### src/rtl/branch_resolve_ctrl.sv
// branch_resolve_ctrl: EX-stage branch resolution, redirect FSM, 2-entry predictor update FIFO, counters
module branch_resolve_ctrl (
  input  logic        CLK,
  input  logic        RST,
  input  logic        ex_br,
  input  logic        ex_stall,
  input  logic [31:0] ex_brPC,
  input  logic        ex_pred_taken,
  input  logic [31:0] ex_pred_target,
  input  logic        ex_act_taken,
  input  logic [31:0] ex_act_target,
  input  logic        if_ready,
  input  logic        upd_ready,
  output logic        flush,
  output logic        redirect,
  output logic [31:0] redirect_PC,
  output logic        ex_hold,
  output logic        upd_valid,
  output logic [31:0] upd_PC,
  output logic [31:0] upd_target,
  output logic        upd_taken,
  output logic [15:0] br_count,
  output logic [15:0] mp_count
);
  typedef enum logic {IDLE, REDIRECT} state_t;
  state_t state, state_n;
  logic [31:0] pc_q [2];
  logic [31:0] tgt_q [2];
  logic [1:0]  tk_q;
  logic        wr_ptr, rd_ptr;
  logic [1:0]  cnt;
  logic        idle, full, accept, mispredict, pop;
  logic [31:0] correct_pc;

  // acceptance, mispredict detection, FIFO head and FSM next state
  always_comb begin
    idle       = state == IDLE;
    full       = cnt == 2'd2;
    ex_hold    = ex_br & ~ex_stall & full & idle;
    accept     = ex_br & ~ex_stall & ~full & idle;
    mispredict = (ex_pred_taken != ex_act_taken) | (ex_act_taken & (ex_pred_target != ex_act_target));
    correct_pc = ex_act_taken ? ex_act_target : ex_brPC + 32'd4;
    upd_valid  = cnt != 2'd0;
    pop        = upd_valid & upd_ready;
    upd_PC     = pc_q[rd_ptr];
    upd_target = tgt_q[rd_ptr];
    upd_taken  = tk_q[rd_ptr];
    flush      = ~idle;
    redirect   = ~idle;
    state_n    = idle ? ((accept & mispredict) ? REDIRECT : IDLE) : (if_ready ? IDLE : REDIRECT);
  end

  // redirect FSM state and captured correct PC
  always_ff @(posedge CLK or posedge RST) begin
    if (RST) begin
      state       <= IDLE;
      redirect_PC <= '0;
    end else begin
      state <= state_n;
      if (accept & mispredict) redirect_PC <= correct_pc;
    end
  end

  // update FIFO: push accepted branches, pop on handshake
  always_ff @(posedge CLK or posedge RST) begin
    if (RST) begin
      pc_q[0]  <= '0;
      pc_q[1]  <= '0;
      tgt_q[0] <= '0;
      tgt_q[1] <= '0;
      tk_q     <= '0;
      wr_ptr   <= 1'b0;
      rd_ptr   <= 1'b0;
      cnt      <= '0;
    end else begin
      if (accept) begin
        pc_q[wr_ptr]  <= ex_brPC;
        tgt_q[wr_ptr] <= ex_act_target;
        tk_q[wr_ptr]  <= ex_act_taken;
        wr_ptr        <= ~wr_ptr;
      end
      if (pop) rd_ptr <= ~rd_ptr;
      cnt <= cnt + 2'(accept) - 2'(pop);
    end
  end

  // saturating branch and mispredict counters
  always_ff @(posedge CLK or posedge RST) begin
    if (RST) begin
      br_count <= '0;
      mp_count <= '0;
    end else begin
      if (accept && br_count != 16'hFFFF) br_count <= br_count + 16'd1;
      if (accept && mispredict && mp_count != 16'hFFFF) mp_count <= mp_count + 16'd1;
    end
  end
endmodule

### config.mk
export PLATFORM = ihp-sg13g2
export DESIGN_NAME = branch_resolve_ctrl
export DESIGN_NICKNAME = d
export VERILOG_FILES = /design/src/rtl/branch_resolve_ctrl.sv
export SDC_FILE = /design/constraint.sdc
export NUM_CORES = 1
export LEC_CHECK = 0
export BUFFER_PORTS_ARGS = -buffer_cell sg13g2_buf_2
export CORE_UTILIZATION = 45
export DETAILED_ROUTE_END_ITERATION = 7
export GPL_ROUTABILITY_DRIVEN = 0
export PLACE_DENSITY = 0.77
export SLEW_MARGIN = 0
export SYNTH_ARGS = -nofsm -noshare
export SYNTH_HDL_FRONTEND = slang
export SYNTH_SLANG_ARGS = --single-unit
### constraint.sdc
create_clock -name CLK -period 4.9 [get_ports CLK]
set_input_delay 0.49 -clock CLK [delete_from_list [all_inputs] [get_ports CLK]]
set_output_delay 0.49 -clock CLK [all_outputs]
set_load 0.05 [all_outputs]
==> out/metrics.cfg, run 1 <==
[outcome]
status=finished, violations left
violations=fanout limit

[critical_path]
start_kind=flop
r2r_cells=7
crit_type=reg2out
critPathMostFrequentCell=buf_1
slowest_delay_ns=0.29
crit_chain=buf_1 > buf_1 > buf_1 > buf_1 > mux2_1 > buf_2
worstPathRequired_ns=4.41
crit_arrival_ns=1.92
end_kind=output pin
r2r-start=flush
crit_path_top_delay_cell=dfrbpq_1
timing.rr.end=redirect_PC[21]
path_max_fanout=8
r2r_setup_slack_ns=2.74

[logic_synthesis]
ys_seq_elements=199
synth_cell_type_count=27
synth_area_sq_um=17600
avgSynthCellArea_sq_um=22.0
yosysSeqAreaShare_pct=55.3
syn_inst=803
synth_nets=907
synthFlopType=dfrbpq_1
ys.warnings.count=1

[min_path]
hold_path.class=reg2reg
hold-path-cell-count=1
worstHoldStart=mp_count[10]
min_to=mp_count[10]

[route]
wire_per_inst_um=34.4
wl_metal4_um=633
drt-pass1-iter-count=4
drc=0
postRouteAntennaNets=0
totalWireLength_um=38600
first_iter_violations=323
routed_via_density=6.15
vias=6912
wl_metal2_um=20500
wl_metal3_um=17500

[cells_and_area]
syn_to_final_growth_pct=21.7
final_common_cell=buf_2
antennaDiodeCount=0
nets=1223
final_cell_mix=buf_2, mux2_1, dfrbpq_1
final_cell_area_sq_um=21500
drive_gt1_share_pct=25.7

[floorplanning]
die_height_um=233
ios=237
initial_core_util_pct=45.5
taps=0
die_area_sq_um=54300
rows=52
core_area_sq_um=38800
die_w_um=233

[timing]
worstMarginPinSlew_ns=0.490
tns_ns=0
hold-worst-slack_ns=0.285
finalHoldViolations=0
setup_violations=0
min_period_over_period_pct=49.2
maxSlewHeadroom_pct=80.5
fin_skew_ns=0.00477
fanout_violations=1
rsz0062_at_grt=no
slew_violations=0
period_needed_ns=2.41
fmaxAchievable_ghz=0.415

[power]
peakVddDrop_mv=5.84
power-per-cell-area_nw_per_um2=346
p_leak_nw=1240
total_power_mw=7.43

[flow_run]
drv_cap=0

[placement]
placed_area_sq_um=19900
portBuffers=236
dp_hpwl_um=30900

[global_routing]
grt_overflow=0
grt_pass1_vias=7550
grt_pass1_wl_um=57000
antenna_found_initial=0
grt_max_degree=17
grt_use_total_pct=9.31

[clock_tree]
clock-root-buffer=buf_8
cts_tree=done
cts_sinks=199
postCtsSetupBuffers=0
cts.htree.levels=5
insertion_delay_ns=0.37
cts_buffers=49
ctsHoldBuffers=0
cts.reportedPaths.clkPinSlew_ns=0.03
cts_resized=0
clk_path_buf_depth=3

-- power by group --
part / switching (mW) / internal [mW]
clock network: 0.492 / 0.973
logic: 1.53 / 0.995
registers: 0.278 / 3.17
-- cell usage after synthesis, types with 8 or more instances --
master    number  area, sq um
buf_1         41          298
buf_2          8         72.6
dfrbpq_1     199         9750
inv_1         19          103
mux2_1       219         3970
nand2_1       60          435
nand3_1       17          154
nand4_1       13          142
nor2_1        16          116
nor3_1        21          191
nor4_1        11          120
o21ai_1       42          381
xnor2_1       31          450
xor2_1        59          856
-- worst max-delay path, delay by kind of cell, from the launching register on --
family,cells,cell delay [ns]
buffers and inverters,5,1.03
DFF,1,0.29
muxes,1,0.23
-- worst max-delay path by stage --
stage	startpoint	end	slack, ns	cells after the start
5_1_grt	ex_act_target[6]	redirect_PC[21]	2.31	10
3_5_place_dp	ex_act_target[6]	redirect_PC[25]	2.08	10
3_3_place_gp	ex_act_target[0]	redirect_PC[24]	2.10	10
4_1_cts	rd_ptr	upd_target[22]	2.42	6
6_report	rd_ptr	upd_target[22]	2.49	6
2_1_floorplan	RST	br_count[0]	0.83	1
-- per-layer routing --
metal / up-vias / part of all wire (%) / GRT usage (%)
Metal3: 90 / 45 / 15.1
Metal2: 3237 / 53 / 22.7
Metal4: 0 / 1.6 / 0.153
Metal1: 3585 / - / -
Metal5: - / 0 / 0
-- flip-flops by register name, indices dropped and copies added (netlist names) --
signal	flops
pc_q	64
tgt_q	64
redirect_PC	32
br_count	16
mp_count	16
cnt	2
tk_q	2
flush	1
rd_ptr	1
wr_ptr	1
-- through the flow --
| step | instances | util (%) | worst slack, ns |
|---|---|---|---|
| final | 1124 | 55.3 | 2.49 |
| after global routing | 1124 | 55.3 | 2.31 |
| after CTS | 1124 | 55.3 | 2.42 |
| after detailed placement | 1068 | 51.4 | 2.08 |
| after global placement | 1068 | 51.4 | 2.10 |
| after floorplan | 803 | - | 0.828 |
-- final cells by class --
class                   instances  area, sq um
clock buffers                  49         1500
multi-input cells             532         7330
fillers                      2004        17300
inverters                      19          103
flip-flops and latches        199         9750
repair buffers                318         2740
clock inverters                 7         38.1
-- cell families (layout without fill, tap and decap cells) --
logic type / after synthesis / in the layout / share of synthesized area [%]
flops: 199 / 199 / 55.3
simple gates: 174 / 174 / 8.97
xor+xnor: 90 / 90 / 7.41
buf+inv: 72 / 393 / 3.17
mux: 219 / 219 / 22.5
compound gates: 49 / 49 / 2.65
(Power assumes the default switching activity.)
==> run 2: changes to the inputs <==
--- a/config.mk
+++ b/config.mk
@@ -5,11 +5,12 @@
 export SDC_FILE = /design/constraint.sdc
 export NUM_CORES = 1
 export LEC_CHECK = 0
+export ABC_AREA = 1
 export BUFFER_PORTS_ARGS = -buffer_cell sg13g2_buf_2
 export CORE_UTILIZATION = 45
 export DETAILED_ROUTE_END_ITERATION = 7
 export GPL_ROUTABILITY_DRIVEN = 0
-export PLACE_DENSITY = 0.77
+export PLACE_DENSITY = 0.8
 export SLEW_MARGIN = 0
 export SYNTH_ARGS = -nofsm -noshare
 export SYNTH_HDL_FRONTEND = slang
==> constraint.sdc (replaced) <==
create_clock -name CLK -period 2 [get_ports CLK]
set_input_delay 0.2 -clock CLK [delete_from_list [all_inputs] [get_ports CLK]]
set_output_delay 0.2 -clock CLK [all_outputs]
set_load 0.05 [all_outputs]
==> run 2 against run 1 <==
  * The run still ends with fanout limit unresolved
  * Combinational power up 140%
  * Hold slack lost 0.23 ns
  * Clock power is 140% higher
  * Area after synthesis shrank 1.3%
  * Synthesized cell count is 28% higher
  * Global-route usage grew 1.2 points
  * Final cell count up 27%
  * Via count is 24% higher
  * Power is 140% higher
  * First-iteration DRC count increased by 55%
  * Critical path type is now in2reg
==> out/metrics.cfg, run 2 <==
[critical_path]
start_kind=input port  ; was flop
critPathTopFamily=simple AND/OR/NAND/NOR gates  ; was buffers and inverters
worstPathRequired_ns=2.25  ; was 4.41 ns
r2r_setup_slack_ns=0.22  ; was 2.74 ns
r2r_cells=16  ; was 7
timing.critical_path.buf_inv=4  ; was 5
path_max_fanout=5  ; was 8
r2r-start=mp_count[0]  ; was flush
timing.rr.end=mp_count[9]  ; was redirect_PC[21]
crit_arrival_ns=2.19  ; was 1.92 ns
critPathMostFrequentCell=nor3_2  ; was buf_1
crit_type=in2reg  ; was reg2out
crit_chain=buf_16 > nand3_1 > nor3_2 > nand4_1 > nor3_2 > nand4_1 > nor3_2 > nand4_1 > buf_2 > nor3_2 > nand4_1 > buf_2 > nor3_2 > buf_2 > nand2_2 > nand2_2 > nand3_1 > nand2_1 > o21ai_1  ; was buf_1 > buf_1 > buf_1 > buf_1 > mux2_1 > buf_2
crit_path_top_delay_cell=nand4_1  ; was dfrbpq_1
end_kind=flop  ; was output pin
slowest_delay_ns=0.17  ; was 0.29 ns

[route]
drc=0  ; unchanged
totalWireLength_um=43600  ; was 38600 um
routed_via_density=6.01  ; was 6.15
drt-pass1-iter-count=5  ; was 4
postRouteAntennaNets=0  ; unchanged
wire_per_inst_um=30.6  ; was 34.4 um
first_iter_violations=502  ; was 323
vias=8565  ; was 6912
wl_metal3_um=19300  ; was 17500 um
wl_metal4_um=1820  ; was 633 um
wl_metal2_um=22500  ; was 20500 um

[outcome]
status=finished, violations left  ; unchanged
violations=fanout limit  ; unchanged

[cells_and_area]
final_cell_mix=buf_2, dfrbpq_1, nand2_1  ; was buf_2, mux2_1, dfrbpq_1
nFillCells=1992  ; was 2004
final_common_cell=buf_2  ; unchanged
final_cells=1424  ; was 1124
top_regs=pc_q x64, tgt_q x64, redirect_PC x32  ; unchanged
nets=1523  ; was 1223
syn_to_final_growth_pct=26.2  ; was 21.7%
antennaDiodeCount=0  ; unchanged
drive_gt1_share_pct=22.5  ; was 25.7%
final_cell_area_sq_um=22000  ; was 21500 sq um

[floorplanning]
die_w_um=232  ; was 233 um
initial_core_util_pct=46.0  ; was 45.5%
die_height_um=232  ; was 233 um
taps=0  ; unchanged
die_area_sq_um=53700  ; was 54300 sq um
ios=237  ; unchanged
rows=51  ; was 52
core_area_sq_um=37800  ; was 38800 sq um

[logic_synthesis]
synth_nets=1135  ; was 907
synthTopCellsByArea=dfrbpq_1, o21ai_1, nand2_1  ; was dfrbpq_1, mux2_1, xor2_1
yosysTopAreaCell=dfrbpq_1  ; unchanged
yosysSeqAreaShare_pct=56.0  ; was 55.3%
synth_top_area_share_pct=56.0  ; was 55.3%
syn_inst=1031  ; was 803
yosys-top-cells-count=dfrbpq_1, nand2_1, o21ai_1  ; was mux2_1, dfrbpq_1, nand2_1
synth_most_common_cell=dfrbpq_1  ; was mux2_1
ys_seq_elements=199  ; unchanged
synthFlopType=dfrbpq_1  ; unchanged
synth_cell_type_count=27  ; unchanged
ys.warnings.count=1  ; unchanged
synth_area_sq_um=17400  ; was 17600 sq um
avgSynthCellArea_sq_um=16.9  ; was 22.0 sq um

[global_routing]
grt_pass1_wl_um=64400  ; was 57000 um
grt_overflow=0  ; unchanged
grt_max_degree=17  ; unchanged
antenna_found_initial=0  ; unchanged
grt_use_total_pct=10.5  ; was 9.31%
grt_pass1_vias=8783  ; was 7550

[min_path]
min_to=pc_q[1]  ; was mp_count[10]
worstHoldStart=ex_brPC[1]  ; was mp_count[10]
hold-path-cell-count=3  ; was 1
hold_path.class=in2reg  ; was reg2reg

[power]
peakVddDrop_mv=22.8  ; was 5.84 mV
p_leak_nw=1150  ; was 1240 nW
total_power_mw=17.8  ; was 7.43 mW
power-per-cell-area_nw_per_um2=811  ; was 346 nW/um^2

[timing]
slew_violations=0  ; unchanged
fanout_violations=1  ; unchanged
finalHoldViolations=0  ; unchanged
min_period_over_period_pct=97.3
worstMarginPinSlew_ns=0.448  ; was 0.490 ns
maxSlewHeadroom_pct=82.1  ; was 80.5%
rsz0062_at_grt=yes  ; was no
setup_violations=0  ; unchanged
finalWorstSetupSlack_ns=0.0548  ; was 2.49 ns
period_needed_ns=1.95
fmaxAchievable_ghz=0.514
fin_skew_ns=0.00539  ; was 0.00477 ns
hold-worst-slack_ns=0.0516  ; was 0.285 ns

[clock_tree]
cts.reportedPaths.clkPinSlew_ns=0.03  ; about the same
clk_path_buf_depth=3  ; unchanged
cts_sinks=199  ; unchanged
cts_buffers=49  ; unchanged
cts_tree=done  ; unchanged
cts.htree.levels=5  ; unchanged
insertion_delay_ns=0.38  ; was 0.37 ns
clock-root-buffer=buf_8  ; unchanged

[placement]
dp_hpwl_um=35700  ; was 30900 um
portBuffers=236  ; unchanged
place_ws_ns=-0.279  ; was 2.08 ns
placed_area_sq_um=20300  ; was 19900 sq um
place_inst=1364  ; was 1068

[flow_run]
drv_cap=0  ; unchanged

==> run 2: stage by stage <==
step           utilization [%]  TNS, ns
2_1_floorplan                -    -1.79
3_3_place_gp              53.6    -1.27
3_5_place_dp              53.6    -1.91
4_1_cts                   57.7        0
5_1_grt                   58.0   -0.823
6_report                  58.0        0
==> run 2: where the power goes <==
group | total [mW] | switching, mW | internal, mW
clock | 3.60 | 1.22 | 2.39
combinational | 5.93 | 3.92 | 2.01
sequential | 8.27 | 0.631 | 7.63
total | 17.8 | 5.77 | 12.0
==> run 2: worst min-delay path: stages <==
cell     delay, ns
buf_2         0.06
inv_1         0.06
o21ai_1       0.07
==> run 2: how the worst max path moves through the flow <==
stage	from	end	slack (ns)	cells after the start
6_report	ex_brPC[4]	redirect_PC[29]	0.05	19
5_1_grt	ex_brPC[4]	redirect_PC[29]	-0.16	19
4_1_cts	ex_brPC[3]	redirect_PC[27]	0.11	16
3_5_place_dp	ex_brPC[3]	redirect_PC[27]	-0.28	16
3_3_place_gp	ex_brPC[4]	redirect_PC[27]	-0.21	16
2_1_floorplan	ex_brPC[4]	redirect_PC[31]	-0.32	16
==> run 2: repair_timing <==
item	CTS	global route
setup endpoints to repair	0	22
resized for setup	0	12
setup buffers	0	3
hold buffers	1	0
hold endpoints to repair	1	0
==> run 2: cells by family after synthesis <==
| logic type | synth area share (%) |
|---|---|
| compound gates | 11.9 |
| buf+inv | 6.08 |
| simple gates | 14.7 |
| mux | 7.61 |
| xor+xnor | 3.67 |
| flops | 56.0 |
==> run 2: cell type report <==
type / count / area, sq um / area share, %
Sequential cell: 199 / 9750 / 44.4
Clock inverter: 7 / 38.1 / 0.173
Inverter: 122 / 670 / 3.05
Multi-Input combinational cell: 657 / 6630 / 30.2
Timing Repair Buffer: 390 / 3370 / 15.4
Clock buffer: 49 / 1500 / 6.85
==> run 2: metal layers <==
| layer | GRT usage, % | vias to the layer above | share of wire (%) |
|---|---|---|---|
| Metal5 | 0 | - | 0 |
| Metal1 | - | 4355 | - |
| Metal2 | 26.1 | 3991 | 52 |
| Metal3 | 16.6 | 219 | 44 |
| Metal4 | 0.567 | 0 | 4.2 |
==> run 3: changes to the inputs <==
--- a/config.mk
+++ b/config.mk
@@ -6,11 +6,12 @@
 export NUM_CORES = 1
 export LEC_CHECK = 0
 export ABC_AREA = 1
-export BUFFER_PORTS_ARGS = -buffer_cell sg13g2_buf_2
 export CORE_UTILIZATION = 45
+export CTS_CLUSTER_DIAMETER = 50
 export DETAILED_ROUTE_END_ITERATION = 7
+export DONT_BUFFER_PORTS = 1
 export GPL_ROUTABILITY_DRIVEN = 0
-export PLACE_DENSITY = 0.8
+export PLACE_DENSITY = 0.73
 export SLEW_MARGIN = 0
 export SYNTH_ARGS = -nofsm -noshare
 export SYNTH_HDL_FRONTEND = slang
==> constraint.sdc (replaced) <==
create_clock -name CLK -period 2 [get_ports CLK]
set_input_delay 0.2 -clock CLK [delete_from_list [all_inputs] [get_ports CLK]]
set_output_delay 0.2 -clock CLK [all_outputs]
set_load 0.005 [all_outputs]
==> run 3 against run 2 <==
  * The flow finishes with violations (hold timing, fanout limit)
  * Sequential share of layout area up 3.2 points
  * Critical endpoint is now redirect_PC[28]
  * Power down 17%
  * Setup slack better by 0.068 ns
  * Count of clock-buffer cells in the layout unchanged
  * Utilization down 3.9 points
  * Final cell count down 14%
  * Global-route usage up 0.14 points
  * Hold slack worse by 0.058 ns
  * Largest cell class unchanged
==> out/metrics.cfg, run 3 (synthesis results as in run 2) <==
[global_routing]
grt_pass1_wl_um=63800  ; was 64400 um
antenna_found_initial=2  ; was 0
grt_use_total_pct=10.7  ; was 10.5%
grt_overflow=0  ; unchanged
grt_max_degree=44  ; was 17
grt_pass1_vias=7978  ; was 8783

[cells_and_area]
final_cells=1228  ; was 1424
syn_to_final_growth_pct=17.8  ; was 26.2%
final_cell_mix=dfrbpq_1, nand2_1, o21ai_1  ; was buf_2, dfrbpq_1, nand2_1
nets=1327  ; was 1523
drive_gt1_share_pct=6.43  ; was 22.5%
top_regs=pc_q x64, tgt_q x64, redirect_PC x32  ; unchanged
final_common_cell=dfrbpq_1  ; was buf_2
final_util_pct=54.2  ; was 58.0%
antennaDiodeCount=0  ; unchanged

[placement]
place_inst=1117  ; was 1364
portBuffers=0  ; was 236
dp_hpwl_um=34400  ; was 35700 um

[power]
cellInternalPower_mw=11.4  ; was 12.0 mW
total_power_mw=14.8  ; was 17.8 mW
peakVddDrop_mv=11.9  ; was 22.8 mV
pwr-share-seq_pct=56.2  ; was 46.4%
sw_frac_of_total_pct=23.5  ; was 32.4%
power-per-cell-area_nw_per_um2=724  ; was 811 nW/um^2
power_frac_comb_pct=19.4  ; was 33.3%
power.clock.fraction_pct=24.4  ; was 20.2%
p_leak_nw=1230  ; was 1150 nW
power_switching_mw=3.49  ; was 5.77 mW

[floorplanning]
die_area_sq_um=53700  ; unchanged
die_height_um=232  ; unchanged
core_area_sq_um=37800  ; unchanged
die_w_um=232  ; unchanged
taps=0  ; unchanged
initial_core_util_pct=46.0  ; unchanged
ios=237  ; unchanged
rows=51  ; unchanged

[route]
wire_per_inst_um=35.7  ; was 30.6 um
postRouteAntennaNets=0  ; unchanged
totalWireLength_um=43900  ; was 43600 um
drt-pass1-iter-count=5  ; unchanged
first_iter_violations=599  ; was 502
drc=0  ; unchanged
routed_via_density=6.50  ; was 6.01
vias=7984  ; was 8565

[timing]
tns_ns=0  ; unchanged
period_needed_ns=1.88  ; was 1.95 ns
worstMarginPinSlew_ns=0.303  ; was 0.448 ns
maxSlewHeadroom_pct=87.9  ; was 82.1%
hold-worst-slack_ns=-0.00611  ; was 0.0516 ns
fin_skew_ns=0.00703  ; was 0.00539 ns
setup_violations=0  ; unchanged
slew_violations=0  ; unchanged
finalHoldViolations=3  ; was 0
fmaxAchievable_ghz=0.533  ; was 0.514 GHz
min_period_over_period_pct=93.9  ; was 97.3%
fanout_violations=1  ; unchanged

[min_path]
hold-path-cell-count=2  ; was 3
hold_path.class=in2reg  ; unchanged
min_to=redirect_PC[27]  ; was pc_q[1]
worstHoldStart=ex_act_taken  ; was ex_brPC[1]

[critical_path]
r2r_cells=16  ; unchanged
start_kind=input port  ; unchanged
crit_arrival_ns=2.13  ; was 2.19 ns
critPathMostFrequentCell=nor3_2  ; unchanged
timing.rr.end=mp_count[6]  ; was mp_count[9]
r2r_setup_slack_ns=0.22  ; about the same
crit_path_top_delay_cell=dlygate4sd3_1  ; was nand4_1
end_kind=flop  ; unchanged
path_max_fanout=4  ; was 5
crit_type=in2reg  ; unchanged
r2r-start=mp_count[1]  ; was mp_count[0]
crit_chain=dlygate4sd3_1 > inv_1 > nor3_2 > nand4_1 > nor3_2 > nand4_1 > buf_2 > nor3_2 > nand4_1 > nor3_2 > buf_2 > a21oi_1 > nand3b_1 > a21oi_1  ; was buf_16 > nand3_1 > nor3_2 > nand4_1 > nor3_2 > nand4_1 > nor3_2 > nand4_1 > buf_2 > nor3_2 > nand4_1 > buf_2 > nor3_2 > buf_2 > nand2_2 > nand2_2 > nand3_1 > nand2_1 > o21ai_1
worstPathRequired_ns=2.25  ; about the same
slowest_delay_ns=0.36  ; was 0.17 ns

[clock_tree]
cts.htree.levels=5  ; unchanged
insertion_delay_ns=0.38  ; about the same
cts_buffers=49  ; unchanged
clk_path_buf_depth=3  ; unchanged
cts_sinks=199  ; unchanged
cts.reportedPaths.clkPinSlew_ns=0.03  ; about the same
cts_tree=done  ; unchanged
clock-root-buffer=buf_8  ; unchanged

[outcome]
violations=hold timing, fanout limit  ; was fanout limit
status=finished, violations left  ; unchanged

[flow_run]
drv_cap=0  ; unchanged

-- run 3: cell types whose count changed in the layout (fill, tap and decap cells not counted), moves of 2 or more --
cell           change
buf_2            -241
dlygate4sd3_1     +48
buf_1              -3
buf_4              +2
buf_8              -2
nor4_1             -2
nor4_2             +2
-- run 3: critical path: cells and delay by family --
| kind | cells | cell delay (ns) |
|---|---|---|
| simple gates | 8 | 1.09 |
| compound gates | 2 | 0.15 |
| buf+inv | 4 | 0.69 |
-- run 3: worst max path at each step --
stage | from | end | slack (ns) | cells past startpoint
after detailed placement | ex_brPC[4] | redirect_PC[28] | -0.22 | 15
after floorplan | ex_brPC[4] | redirect_PC[31] | -0.32 | 16
after global routing | br_count[2] | br_count[12] | -0.007 | 14
after CTS | ex_act_target[10] | redirect_PC[22] | 0.01 | 13
after global placement | ex_brPC[4] | redirect_PC[31] | -0.16 | 17
final | ex_brPC[11] | redirect_PC[28] | 0.12 | 14
-- run 3: timing repair --
action                     4_1_cts  5_1_grt
hold buffers                    49        1
setup buffers                    0        5
setup endpoints to repair        0       35
gates resized for setup          0       12
hold endpoints to repair       101        1
-- run 3: area by class of cell --
cell class / count / area, sq um
Fill cell: 2014 / 17300
Sequential cell: 199 / 9750
Inverter: 122 / 671
Timing Repair Buffer: 194 / 1900
Clock inverter: 7 / 38.1
Multi-Input combinational cell: 657 / 6640
Clock buffer: 49 / 1500
-- run 3: power by group through the flow --
stage | Combinational [mW] | Sequential [mW] | Clock [mW]
final | 2.88 | 8.34 | 3.62
after global routing | 3.20 | 8.47 | 3.80
after CTS | 2.91 | 8.35 | 3.65
after detailed placement | 2.81 | 8.39 | 0
after floorplan | 2.04 | 8.09 | 0
after global placement | 2.75 | 8.35 | 0
-- run 3: routing by layer --
metal   routed length (um)  vias up  share of wire (%)  global-route usage [%]
Metal4                1620        6                3.7                   0.365
Metal3               19900      212                 45                    17.0
Metal5                  16        -              0.036                       0
Metal2               22400     3804                 51                    26.4
Metal1                   -     3962                  -                       -
-- run 3: stage by stage --
| stage | cell area, sq um | setup slack (ns) | hold WS (ns) |
|---|---|---|---|
| detailed placement | 18100 | -0.219 | 0.281 |
| global placement | 18100 | -0.163 | 0.277 |
| finish | 20500 | 0.122 | -0.00611 |
| global route | 20500 | -0.00743 | 0.00381 |
| floorplan | 17400 | -0.319 | 0.268 |
| CTS | 20400 | 0.0141 | 0.000233 |
